--- src/rtl/mem_port_arbiter.sv ---
// mem_port_arbiter
// Shares the core's single external memory port between the instruction-fetch
// requester and the MEM-stage data requester. Data requests win over fetches,
// but the fetch side wins once data has taken MAX_D_STREAK grants in a row
// while a fetch was waiting.
//
// Ports
//   clk, rst                 clock; asynchronous active-low reset
//   if_req_i / if_addr_i     fetch request and address
//   if_busy_o / if_done_o    fetch stall, one-cycle completion pulse
//   if_rdata_o               fetched word, valid with if_done_o
//   d_req_i, d_we_i, d_addr_i, d_wdata_i, d_sel_i
//                            data request, direction, address, write data, byte mask
//   d_busy_o / d_done_o      data stall, one-cycle completion pulse
//   d_rdata_o                load data, valid with d_done_o
//   mem_rwe_o                {write, read} command to memory, never both set
//   mem_addr_o, mem_sel_o, mem_wdata_o
//                            command fields, held constant while a command is open
//   mem_rdata_i, mem_busy_i, mem_done_i
//                            memory read data, not-ready flag, completion pulse
//   dbg_state_o, dbg_streak_o
//                            arbiter state and current data streak, for observation
//
// Handshake: a requester raises req with its fields and keeps it high until its
// done pulses; done is a single-cycle pulse and rdata is valid in that cycle and
// held afterwards. A req seen in the same cycle as its own done is ignored, so a
// requester that keeps req high gets a fresh transaction, never a repeat of the
// one just finished. Toward memory, a command is issued when mem_rwe_o becomes
// non-zero; it and its fields stay fixed until mem_done_i, and a new command is
// only issued while mem_busy_i is low.
module mem_port_arbiter #(
    parameter int ADDR_W       = 32,
    parameter int DATA_W       = 32,
    parameter int MAX_D_STREAK = 4
) (
    input  logic                              clk,
    input  logic                              rst,
    input  logic                              if_req_i,
    input  logic [ADDR_W-1:0]                 if_addr_i,
    output logic                              if_busy_o,
    output logic                              if_done_o,
    output logic [DATA_W-1:0]                 if_rdata_o,
    input  logic                              d_req_i,
    input  logic                              d_we_i,
    input  logic [ADDR_W-1:0]                 d_addr_i,
    input  logic [DATA_W-1:0]                 d_wdata_i,
    input  logic [3:0]                        d_sel_i,
    output logic                              d_busy_o,
    output logic                              d_done_o,
    output logic [DATA_W-1:0]                 d_rdata_o,
    output logic [1:0]                        mem_rwe_o,
    output logic [ADDR_W-1:0]                 mem_addr_o,
    output logic [3:0]                        mem_sel_o,
    output logic [DATA_W-1:0]                 mem_wdata_o,
    input  logic [DATA_W-1:0]                 mem_rdata_i,
    input  logic                              mem_busy_i,
    input  logic                              mem_done_i,
    output logic [1:0]                        dbg_state_o,
    output logic [$clog2(MAX_D_STREAK+1)-1:0] dbg_streak_o
);

    localparam int SW = $clog2(MAX_D_STREAK + 1);

    typedef enum logic [1:0] {
        ST_IDLE    = 2'd0,
        ST_SERVE_I = 2'd1,
        ST_SERVE_D = 2'd2
    } state_t;

    state_t              r_state;
    state_t              w_state_nxt;
    logic [SW-1:0]       r_streak;
    logic                r_if_done;
    logic                r_d_done;
    logic [DATA_W-1:0]   r_if_rdata;
    logic [DATA_W-1:0]   r_d_rdata;
    logic [1:0]          r_mem_rwe;
    logic [ADDR_W-1:0]   r_mem_addr;
    logic [3:0]          r_mem_sel;
    logic [DATA_W-1:0]   r_mem_wdata;

    logic                w_if_live;
    logic                w_d_live;
    logic                w_streak_max;
    logic                w_grant_i;
    logic                w_grant_d;
    logic                w_done_i;
    logic                w_done_d;

    // A request is only eligible when its own done is not pulsing this cycle.
    assign w_if_live    = if_req_i & ~r_if_done;
    assign w_d_live     = d_req_i  & ~r_d_done;
    assign w_streak_max = (r_streak == SW'(MAX_D_STREAK));

    always_ff @(posedge clk or negedge rst) begin
        if (!rst) begin
            r_state <= ST_IDLE;
        end else begin
            r_state <= w_state_nxt;
        end
    end

    always_comb begin
        w_state_nxt = r_state;
        w_grant_i   = 1'b0;
        w_grant_d   = 1'b0;
        w_done_i    = 1'b0;
        w_done_d    = 1'b0;
        case (r_state)
            ST_IDLE: begin
                if (!mem_busy_i) begin
                    // Data wins unless it has used up its streak while a fetch waits.
                    if (w_d_live && !(w_streak_max && w_if_live)) begin
                        w_grant_d   = 1'b1;
                        w_state_nxt = ST_SERVE_D;
                    end else if (w_if_live) begin
                        w_grant_i   = 1'b1;
                        w_state_nxt = ST_SERVE_I;
                    end
                end
            end
            ST_SERVE_I: begin
                if (mem_done_i) begin
                    w_done_i    = 1'b1;
                    w_state_nxt = ST_IDLE;
                end
            end
            ST_SERVE_D: begin
                if (mem_done_i) begin
                    w_done_d    = 1'b1;
                    w_state_nxt = ST_IDLE;
                end
            end
            default: w_state_nxt = ST_IDLE;
        endcase
    end

    always_ff @(posedge clk or negedge rst) begin
        if (!rst) begin
            r_streak    <= '0;
            r_if_done   <= 1'b0;
            r_d_done    <= 1'b0;
            r_if_rdata  <= '0;
            r_d_rdata   <= '0;
            r_mem_rwe   <= 2'b00;
            r_mem_addr  <= '0;
            r_mem_sel   <= 4'h0;
            r_mem_wdata <= '0;
        end else begin
            r_if_done <= w_done_i;
            r_d_done  <= w_done_d;
            if (w_done_i) begin
                r_if_rdata <= mem_rdata_i;
            end
            if (w_done_d) begin
                r_d_rdata <= mem_rdata_i;
            end
            if (w_done_i || w_done_d) begin
                r_mem_rwe <= 2'b00;
            end
            if (w_grant_d) begin
                r_mem_rwe   <= d_we_i ? 2'b10 : 2'b01;
                r_mem_addr  <= d_addr_i;
                r_mem_sel   <= d_we_i ? d_sel_i : 4'h0;
                r_mem_wdata <= d_wdata_i;
                // The streak only counts data grants that made a fetch wait.
                if (w_if_live) begin
                    r_streak <= w_streak_max ? r_streak : r_streak + SW'(1);
                end else begin
                    r_streak <= '0;
                end
            end
            if (w_grant_i) begin
                r_mem_rwe   <= 2'b01;
                r_mem_addr  <= if_addr_i;
                r_mem_sel   <= 4'h0;
                r_mem_wdata <= '0;
                r_streak    <= '0;
            end
        end
    end

    assign if_busy_o    = if_req_i & ~r_if_done;
    assign d_busy_o     = d_req_i  & ~r_d_done;
    assign if_done_o    = r_if_done;
    assign d_done_o     = r_d_done;
    assign if_rdata_o   = r_if_rdata;
    assign d_rdata_o    = r_d_rdata;
    assign mem_rwe_o    = r_mem_rwe;
    assign mem_addr_o   = r_mem_addr;
    assign mem_sel_o    = r_mem_sel;
    assign mem_wdata_o  = r_mem_wdata;
    assign dbg_state_o  = r_state;
    assign dbg_streak_o = r_streak;

endmodule

--- config.mk ---
export PLATFORM = ihp-sg13g2
export DESIGN_NAME = mem_port_arbiter
export DESIGN_NICKNAME = d
export VERILOG_FILES = /design/src/rtl/mem_port_arbiter.sv
export SDC_FILE = /design/constraint.sdc
export NUM_CORES = 1
export LEC_CHECK = 0
export BUFFER_PORTS_ARGS = -buffer_cell sg13g2_buf_4
export CAP_MARGIN = 20
export CORE_MARGIN = 20
export CORE_UTILIZATION = 49
export DETAILED_ROUTE_END_ITERATION = 10
export PLACE_DENSITY = 0.93
export SLEW_MARGIN = 20
export SYNTH_ARGS = -nofsm -noshare
export SYNTH_HDL_FRONTEND = slang
export SYNTH_SLANG_ARGS = --single-unit
--- constraint.sdc ---
create_clock -name clk -period 2.9 [get_ports clk]
set_clock_uncertainty 0.1 [all_clocks]
set_input_delay 0.435 -clock clk [delete_from_list [all_inputs] [get_ports clk]]
set_output_delay 0.435 -clock clk [all_outputs]
set_load 0.005 [all_outputs]
Yosys cells after proc, flatten, opt, wreduce, memory -nomap -nowiden
Cells that the tools add are included.
{"block": "classes", "add_sub_neg": 1, "n_eq_ne": 7, "mux": 30, "n_bitwise": 4, "n_reduce_logical": 10}
{"cell": "$mux W32", "n": 4}
{"cell": "$mux W2", "n": 8}
{"cell": "$mux W3", "n": 4}
{"cell": "$mux W4", "n": 3}
{"cell": "$mux W1", "n": 10}
{"cell": "$pmux W2 S2", "n": 1}
{"cell": "$add A3 B1 Y3 const B", "n": 1}
{"cell": "$eq A3 B3 Y1 const B", "n": 1}
{"cell": "$ne A3 B2 Y1 const B", "n": 1}
{"cell": "$ne A3 B3 Y1 const B", "n": 1}
{"cell": "$reduce_and A3 Y1", "n": 1}
{"cell": "$reduce_bool A3 Y1", "n": 1}
{"cell": "$and A1 B1 Y1", "n": 2}
{"cell": "$eq A2 B1 Y1 const B", "n": 1}
{"cell": "$eq A2 B2 Y1 const B", "n": 1}
{"cell": "$logic_and A1 B1 Y1", "n": 2}
{"cell": "$logic_not A2 Y1", "n": 1}
{"cell": "$ne A2 B1 Y1 const B", "n": 1}
{"cell": "$ne A2 B2 Y1 const B", "n": 1}
{"cell": "$not A1 Y1", "n": 2}
{"cell": "$reduce_and A2 Y1", "n": 1}
{"cell": "$reduce_bool A2 Y1", "n": 1}
{"cell": "$reduce_or A2 Y1", "n": 1}
{"cell": "$logic_not A1 Y1", "n": 1}
{"cell": "$logic_or A1 B1 Y1", "n": 1}
{"block": "totals", "ff_bits": 141, "inputBits": 139, "elab_cells": 62}

Logic depth before layout (Yosys ltp)
Gate-level depths: netlist of the first run.
{"block": "depth", "depth_word": 10, "mapped_depth": 8, "ltp_nobuf": 5}

Worst setup path before layout of the first run
No wires, ideal clock.
{"block": "synth_timing", "path_kind": "input to register", "startpoint": "input port mem_busy_i", "endpoint": "register r_mem_rwe[0], in the netlist mem_rwe_o[0]", "setup_time_ns": 0.118, "arrival_ns": 1.081, "slack_ns": 1.601, "cell_stages": 6, "n_path_buf": 2, "path_cell_list": "nor3_2 buf_8 nand2_2 buf_4 o21ai_1 a21o_1"}
{"block": "synth_via", "elab_chain_cells": 4, "elab_cells_between_ends": 7, "classes_between": "6 x mux; 1 x reduce/logical"}
{"element": "start: declaration", "line_no": "56", "rtl": "input logic mem_busy_i,"}
{"element": "$mux W1", "line_no": "111", "rtl": "if (!mem_busy_i) begin"}
{"element": "$mux W1", "line_no": "109", "rtl": "case (r_state)"}
{"element": "$mux W2", "line_no": "161", "rtl": "if (w_grant_d) begin"}
{"element": "$mux W2", "line_no": "173", "rtl": "if (w_grant_i) begin"}
{"element": "end signal: assignment", "line_no": "162", "rtl": "r_mem_rwe <= d_we_i ? 2'b10 : 2'b01;"}
{"element": "end: declaration", "line_no": "77", "rtl": "logic [1:0] r_mem_rwe;"}
Several ways; a longest one is shown, not always the timed one.
A chain may end at the register's enable or synchronous reset.

Worst setup path after layout of the first run
{"block": "layout_timing", "startpoint": "register r_if_done, in the netlist if_done_o", "endpoint": "output port if_busy_o"}
{"block": "layout_via", "elab_chain_cells": 2}
{"element": "start: declaration", "line_no": "73", "rtl": "logic r_if_done;"}
{"element": "start signal: assignment", "line_no": "150", "rtl": "r_if_done <= w_done_i;"}
{"element": "$not A1 Y1", "line_no": "183", "rtl": "assign if_busy_o = if_req_i & ~r_if_done;"}
{"element": "$and A1 B1 Y1", "line_no": "183"}
{"element": "end: declaration", "line_no": "40", "rtl": "output logic if_busy_o,"}
No other way between the ends.

==> results of run 1 <==
## power groups by stage
stage	registers [uW]	logic, uW	clock network, uW
2_1_floorplan	3870	567	0
3_3_place_gp	3920	1730	0
3_5_place_dp	3940	1790	0
4_1_cts	3950	1800	2360
5_1_grt	4000	1920	2470
6_report	3940	1790	2350
## how the worst min path moves through the flow
stage | end | slack (ns) | depth (start not counted)
2_1_floorplan | mem_sel_o[0]$_DFFE_PN0P_ | 0.17 | 2
3_3_place_gp | mem_wdata_o[30]$_DFFE_PN0P_ | 0.17 | 2
3_5_place_dp | mem_wdata_o[30]$_DFFE_PN0P_ | 0.18 | 2
4_1_cts | mem_wdata_o[2]$_DFFE_PN0P_ | 0.13 | 3
5_1_grt | mem_addr_o[5]$_DFFE_PN0P_ | 0.12 | 3
6_report | mem_wdata_o[16]$_DFFE_PN0P_ | 0.15 | 3
## worst min-delay path: cells and delay by family
family          cells  cell delay (ns)
buf+inv             2             0.09
compound gates      1             0.05
## per-layer routing
layer,vias up,GRT usage,share of wire
Metal1,2772,-,-
Metal2,2588,0.299,0.55
Metal3,111,0.165,0.43
Metal4,2,0,0.020
Metal5,-,0,0.00087
## registers in the layout, indices dropped and copies added, names as in the netlist
| name | flops |
|---|---|
| d_done_o | 1 |
| dbg_streak_o | 3 |
| mem_wdata_o | 32 |
| if_rdata_o | 32 |
| dbg_state_o | 2 |
| d_rdata_o | 32 |
| mem_sel_o | 4 |
| mem_addr_o | 32 |
| mem_rwe_o | 2 |
| if_done_o | 1 |
## cell usage in the layout (no fill, tap or decap), types with 33 or more instances in the layout
master / n
o21ai_1: 75
a22oi_1: 33
a21oi_1: 35
mux2_1: 64
buf_4: 281
dfrbpq_1: 141
buf_1: 74
buf_8: 33
nand2_1: 45
inv_1: 81
## cells in the mapped netlist (9+ instances only)
cell type	instances	area [um^2]
a21oi_1	35	318
o21ai_1	75	680
buf_4	9	131
buf_1	18	131
inv_1	68	370
a22oi_1	33	358
mux2_1	64	1160
and3_1	32	406
nand2_1	45	327
dfrbpq_1	141	6910
buf_2	15	136
## per-stage QoR
step / hold slack (ns) / setup slack, ns / util
2_1_floorplan: 0.170 / 1.60 / -
3_3_place_gp: 0.174 / 1.04 / 0.693
3_5_place_dp: 0.178 / 0.952 / 0.693
4_1_cts: 0.133 / 1.14 / 0.764
5_1_grt: 0.116 / 1.06 / 0.764
6_report: 0.149 / 1.15 / 0.764
## layout make-up
| cell class | count | area (um^2) |
|---|---|---|
| fillers | 834 | 5270 |
| clock buffers | 49 | 1500 |
| multi-input cells | 308 | 3520 |
| inverters | 70 | 385 |
| clock inverters | 13 | 70.8 |
| repair buffers | 357 | 4630 |
| flip-flops and latches | 141 | 6910 |
## cell families (layout without fill, tap and decap cells)
family / count (synthesis) / count (layout) / synth area share
buf+inv: 115 / 489 / 0.0756
mux: 64 / 64 / 0.103
xor+xnor: 1 / 1 / 0.00129
flops: 141 / 141 / 0.613
simple gates: 97 / 97 / 0.0838
compound gates: 146 / 146 / 0.124
==> summary.txt, run 1 <==
Run status
  – Outcome: finished, violations left
  – Failing checks: fanout limit

Pwr
  – Maximum vdd ir drop: roughly 0.0055 V
  – Switch share: 0.209
  – PD cells: 475 nW/um^2
  – Int Power: 6390 uW
  – Register share of total power: 0.488
  – P_leak: 0.519 uW
  – Comb pwr share: 0.222
  – Clk pwr share: 0.290
  – Overall power: 8080 uW
  – NetSw: 1690 uW

Worst setup path
  – WP depth: 5
  – CP Cell Sequence: nand2b_2 > inv_2 > buf_1 > buf_1 > buf_4
  – Number of cells on the worst reg-to-reg path: 8
  – CP bufs+invs: 4
  – Most used cell, CP: buf_1
  – R2R setup slack: 1.20 ns
  – Crit path max-delay family: buffers and inverters
  – Worst EP required: 2.37 ns
  – Crit path launch type: flip-flop
  – Crit path launch: if_done_o$_DFF_PN0_
  – Worst-path maximum fanout: 8
  – CP max-delay cell: buf_1
  – Worst path max stage delay: 0.18 ns
  – Reg2reg start: dbg_state_o[1]$_DFFE_PN0P_
  – Setup crit end: if_busy_o
  – R2r endpoint: mem_addr_o[17]$_DFFE_PN0P_
  – Arr. time, crit path: about 1.2 ns
  – Setup crit end kind: output pin
  – CP Class: reg2out

Clock network
  – Clk sink count: 141
  – Clock transition at the registers of the reported paths: 0.02 ns
  – Clock Path Buffers: 3
  – CTS Buf Count: 49
  – Worst skew pair latency: 0.36 ns
  – Post-CTS sizing: 0
  – Root Driver: buf_8
  – Htree depth: 5
  – Post-CTS setup buffer count: 0
  – TritonCTS clock tree: done
  – Hold-fix buffers, CTS: 0

Detailed routing
  – Vias per Instance: roughly 5.8
  – Routed wl Metal4: 616 um
  – Final ANT Viol Nets: 0
  – DR WL/cell: approximately 33 um
  – Wire length on Metal2: 17100 um
  – Metal3 wire len: 13300 um
  – DRC errors left: 0
  – Total wire length: 31100 um
  – 1st-pass router iterations: 4
  – Total number of vias: 5473
  – Iteration-0 DRC Markers: 409

Logic synthesis
  – Post-Syn Nets: 703
  – Sequential area share after synthesis: 0.613
  – Cells after synthesis: 564
  – Synth Register Bits: approximately 140
  – Mapped cell area: 11300 um^2
  – Avg Inst Size Synth: between 15 and 20 um^2
  – YS warnings: 1
  – Top_reg_cell synth: dfrbpq_1
  – Yosys cell types: 29

Cells and area
  – Area growth syn-to-layout: 50.9%
  – Final non-filler cell total: 938
  – Layout cell share with drive strength beyond 1: 0.362
  – Final instance area: roughly 17000 um^2
  – # nets final: 1066
  – Inserted Diodes: 0

Timing
  – Max-slew headroom: 0.829
  – Worst slew pin tran: ~0.43 ns
  – Unrepaired setup endpoints after global routing: no
  – Setup violators final: 0
  – Pins Over Slew Limit: 0
  – Fmax: 570 MHz
  – Pins over their fanout limit: 1
  – Fin. Hold Viols: 0
  – Period utilization: 0.605
  – Final min period: 1.75 ns
  – Setup TNS: 0 ns

Die
  – Die width: 192 um
  – Top-level port count: between 200 and 300
  – Starting Density: 0.506
  – Core Footprint: 22300 um^2
  – Rows: 39
  – N_taps: 0
  – Die Y: 192 um
  – Die area: 36800 um^2

Flow run
  – Maxcap violations: 0

Placement
  – Area after DPL: between 15000 and 20000 um^2
  – Final HPWL DP: between 20000 and 25000 um
  – PortBufs: 281
  – Gp weighted congestion: 0.614
  – Placed Cells: 876

GRT
  – Initial antenna violation count: 0
  – Vias in the first global route: 5724
  – First-pass GRT wire length: 45300 um
  – Largest net degree at the start of global routing: 17
  – Total grt overflow: 0
  – Total GRT Usage: 0.112

Hold path
  – Tightest Hold Check Type: in2reg
  – Hold Startpoint: d_wdata_i[16]
(Power assumes the default switching activity.)
==> inputs of run 2 (changes only) <==
ABC_AREA = 1   (was unset)
CORE_UTILIZATION = 45   (was 49)
PLACE_DENSITY = 0.89   (was 0.93)
clock period = 1.6 ns   (was 2.9 ns; I/O delays follow)
==> summary.txt, run 2 <==
Run status
  – Outcome: finished, violations left
  – Failing checks: fanout limit

Flow run
  – Maxcap violations: 0 (unchanged)

Timing
  – Pins over their fanout limit: 1 (unchanged)
  – Fmax: about 670 MHz
  – Unrepaired setup endpoints after global routing: no
  – Worst slew pin tran: 0.311 ns (-0.119 ns)
  – Period utilization: 0.935
  – Pins Over Slew Limit: 0 (unchanged)
  – Final min period: 1.50 ns
  – Setup violators final: 0 (unchanged)
  – Final setup margin: 0.104 ns (-1.04 ns)
  – Fin. Hold Viols: 0 (unchanged)
  – Max-slew headroom: 0.876 (+0.0473)

Detailed routing
  – Final ANT Viol Nets: 0 (unchanged)
  – DRC errors left: 0 (unchanged)
  – 1st-pass router iterations: 5 (+1)
  – Iteration-0 DRC Markers: 406 (-0.73%)
  – Vias per Instance: 5.59 (-4.2%)
  – Total wire length: 34600 um (+11%)
  – DR WL/cell: 29.4 um (-11%)
  – Total number of vias: 6570 (+20%)

Logic synthesis
  – Post-synth top cells: dfrbpq_1 (141), inv_1 (103), nand2_1 (82), nor2_1 (69), nand3_1 (68)
  – Yosys top cell area share: 0.596 (-0.0164)
  – YS warnings: 1 (unchanged)
  – Count leader, synth: dfrbpq_1
  – Yosys cell types: 23 (-21%)
  – Post-Syn Nets: 838 (+19%)
  – Avg Inst Size Synth: 16.6 um^2 (-17%)
  – Top post-synthesis cells by area: dfrbpq_1 (60%), nand3_1 (5.3%), nand2_1 (5.1%)
  – Post-synth top area cell: dfrbpq_1
  – Cells after synthesis: 699 (+24%)
  – Mapped cell area: 11600 um^2 (+2.7%)
  – Top_reg_cell synth: dfrbpq_1
  – Synth Register Bits: 141 (unchanged)
  – Sequential area share after synthesis: 0.596 (-0.0164)

Clock network
  – CTS Buf Count: 49 (unchanged)
  – Post-CTS setup buffer count: 0 (unchanged)
  – TritonCTS clock tree: done
  – Worst skew pair latency: 0.36 ns (about the same)
  – Clock transition at the registers of the reported paths: 0.03 ns (about the same)
  – Htree depth: 5 (unchanged)
  – Clock Path Buffers: 3 (unchanged)
  – Clk sink count: 141 (unchanged)
  – Root Driver: buf_8

Worst setup path
  – R2R setup slack: 0.10 ns (-1.10 ns)
  – R2r endpoint: mem_rwe_o[1]$_DFFE_PN0P_
  – CP bufs+invs: 2 (-2)
  – CP Cell Sequence: nor2_1 > nand3_1 > nand2_1 > buf_1 > nor2b_1 > nand3_1 > dlygate4sd3_1 > o21ai_1
  – CP Class: reg2reg
  – CP max-delay cell: dlygate4sd3_1
  – WP depth: 8 (+3)
  – Reg2reg start: dbg_streak_o[0]$_DFFE_PN0P_
  – Worst-path maximum fanout: 6 (-2)
  – Crit path max-delay family: buffers and inverters
  – Worst EP required: 1.73 ns (-0.64 ns)
  – Worst path max stage delay: 0.41 ns (+0.23 ns)
  – Setup crit end kind: flip-flop
  – Crit path launch type: flip-flop
  – Most used cell, CP: nand3_1
  – Arr. time, crit path: 1.63 ns (+0.41 ns)
  – Number of cells on the worst reg-to-reg path: 8 (unchanged)

Placement
  – Final HPWL DP: 25100 um (+1.3%)
  – Setup WS pre-CTS: -0.0202 ns (-0.973 ns)
  – PortBufs: 281 (unchanged)
  – Gp weighted congestion: 0.594 (-3.3%)

Pwr
  – Maximum vdd ir drop: 0.0144 V (+160%)
  – Switch share: 0.238 (+0.0286)
  – PD cells: 879 nW/um^2 (+85%)
  – Comb pwr share: 0.277 (+0.055)
  – Clk pwr share: 0.257 (-0.033)
  – P_leak: 0.587 uW (+13%)
  – NetSw: 3920 uW (+130%)
  – Register share of total power: 0.466 (-0.022)
  – Overall power: 16500 uW (+100%)
  – Int Power: 12600 uW (+97%)

GRT
  – Vias in the first global route: 6672 (+17%)
  – First-pass GRT wire length: 50500 um (+12%)
  – Initial antenna violation count: 0 (unchanged)
  – Largest net degree at the start of global routing: 17 (unchanged)
  – Total grt overflow: 0 (unchanged)
  – Total GRT Usage: 0.113 (+0.00101)

Cells and area
  – Layout cell share with drive strength beyond 1: 0.311 (-0.0518)
  – Reg area: 6910 um^2 (unchanged)
  – # nets final: 1303 (+22%)
  – Area growth syn-to-layout: 62.2%
  – FILL cells: 941 (+13%)
  – Commonest non-fill, non-tap cell in the layout: buf_4
  – Inserted Diodes: 0 (unchanged)
  – Most frequent cells in the layout: buf_4 (287), dfrbpq_1 (141), inv_1 (116)
  – Util after Layout: 0.759 (-0.00480)
  – Area of the multi-input gates: 3470 um^2 (-1.3%)

Hold path
  – Hold Crit Endpoint: mem_addr_o[5]$_DFFE_PN0P_
  – Hold depth: 4 (+1)
  – Hold Startpoint: d_addr_i[5]
  – Tightest Hold Check Type: in2reg

Die
  – Starting Density: 0.468 (-0.0382)
  – Rows: 41 (+5.1%)
  – Top-level port count: 282 (unchanged)
  – Die width: 200 um (+4.6%)
  – Die area: 40200 um^2 (+9.3%)
  – N_taps: 0 (unchanged)
  – Die Y: 200 um (+4.6%)
  – Core Footprint: 24800 um^2 (+11%)
-- run 2: area by class of cell --
cell class,instances,share of cell area
Sequential cell,141,0.368
Timing Repair Buffer,464,0.333
Multi-Input combinational cell,403,0.185
Clock buffer,49,0.0800
Inverter,105,0.0308
Clock inverter,13,0.00376
-- run 2: how the worst max path moves through the flow --
stage                                 from                           to  slack (ns)
6_report       dbg_streak_o[0]$_DFFE_PN0P_     mem_rwe_o[1]$_DFFE_PN0P_        0.10
3_5_place_dp                      if_req_i  mem_wdata_o[31]$_DFFE_PN0P_       -0.02
3_3_place_gp                      if_req_i   mem_addr_o[17]$_DFFE_PN0P_        0.07
5_1_grt        dbg_streak_o[0]$_DFFE_PN0P_     mem_rwe_o[1]$_DFFE_PN0P_        0.03
4_1_cts                if_done_o$_DFF_PN0_   mem_addr_o[17]$_DFFE_PN0P_        0.07
2_1_floorplan                     if_req_i  mem_wdata_o[12]$_DFFE_PN0P_        0.39
-- run 2: metrics by stage --
step           setup TNS [ns]  std cells  hold WS, ns  area [um^2]
2_1_floorplan               0        699        0.176        11600
3_3_place_gp                0       1042        0.182        16000
3_5_place_dp          -0.0840       1042        0.186        16000
4_1_cts                     0       1175      0.00519        18800
5_1_grt                     0       1175      0.00752        18800
6_report                    0       1175       0.0191        18800
-- run 2: logic make-up after synthesis --
group / synth area share
AOI/OAI and AO/OA: 0.0839
buffers and inverters: 0.105
xor gates and xnor gates: 0.00125
and+or+nand+nor: 0.213
DFF: 0.596
-- run 2: metal layers --
layer	share of wire	vias up	GRT usage	routed length, um
Metal3	0.43	222	0.171	14900
Metal5	0.00055	-	0	19
Metal1	-	3300	-	-
Metal4	0.044	4	0.00657	1530
Metal2	0.52	3044	0.288	18100
-- run 2: repair_timing --
action	in CTS	in global routing
resized for setup	0	4
endpoints found under the hold margin	103	0
endpoints found under the setup margin	0	33
hold buffers	71	0
-- run 2: power groups by stage --
stage                     Sequential [uW]  Combinational [uW]  Clock [uW]
after floorplan                      7530                1560           0
after global placement               7640                4260           0
after detailed placement             7680                4390           0
after CTS                            7670                4550        4270
after global routing                 7820                4990        4440
final                                7700                4580        4240
-- run 2: tightest hold or removal path, delay by kind of cell --
kind	cells	cell delay (ns)
buffers and inverters	1	0.06
and+or+nand+nor	3	0.15
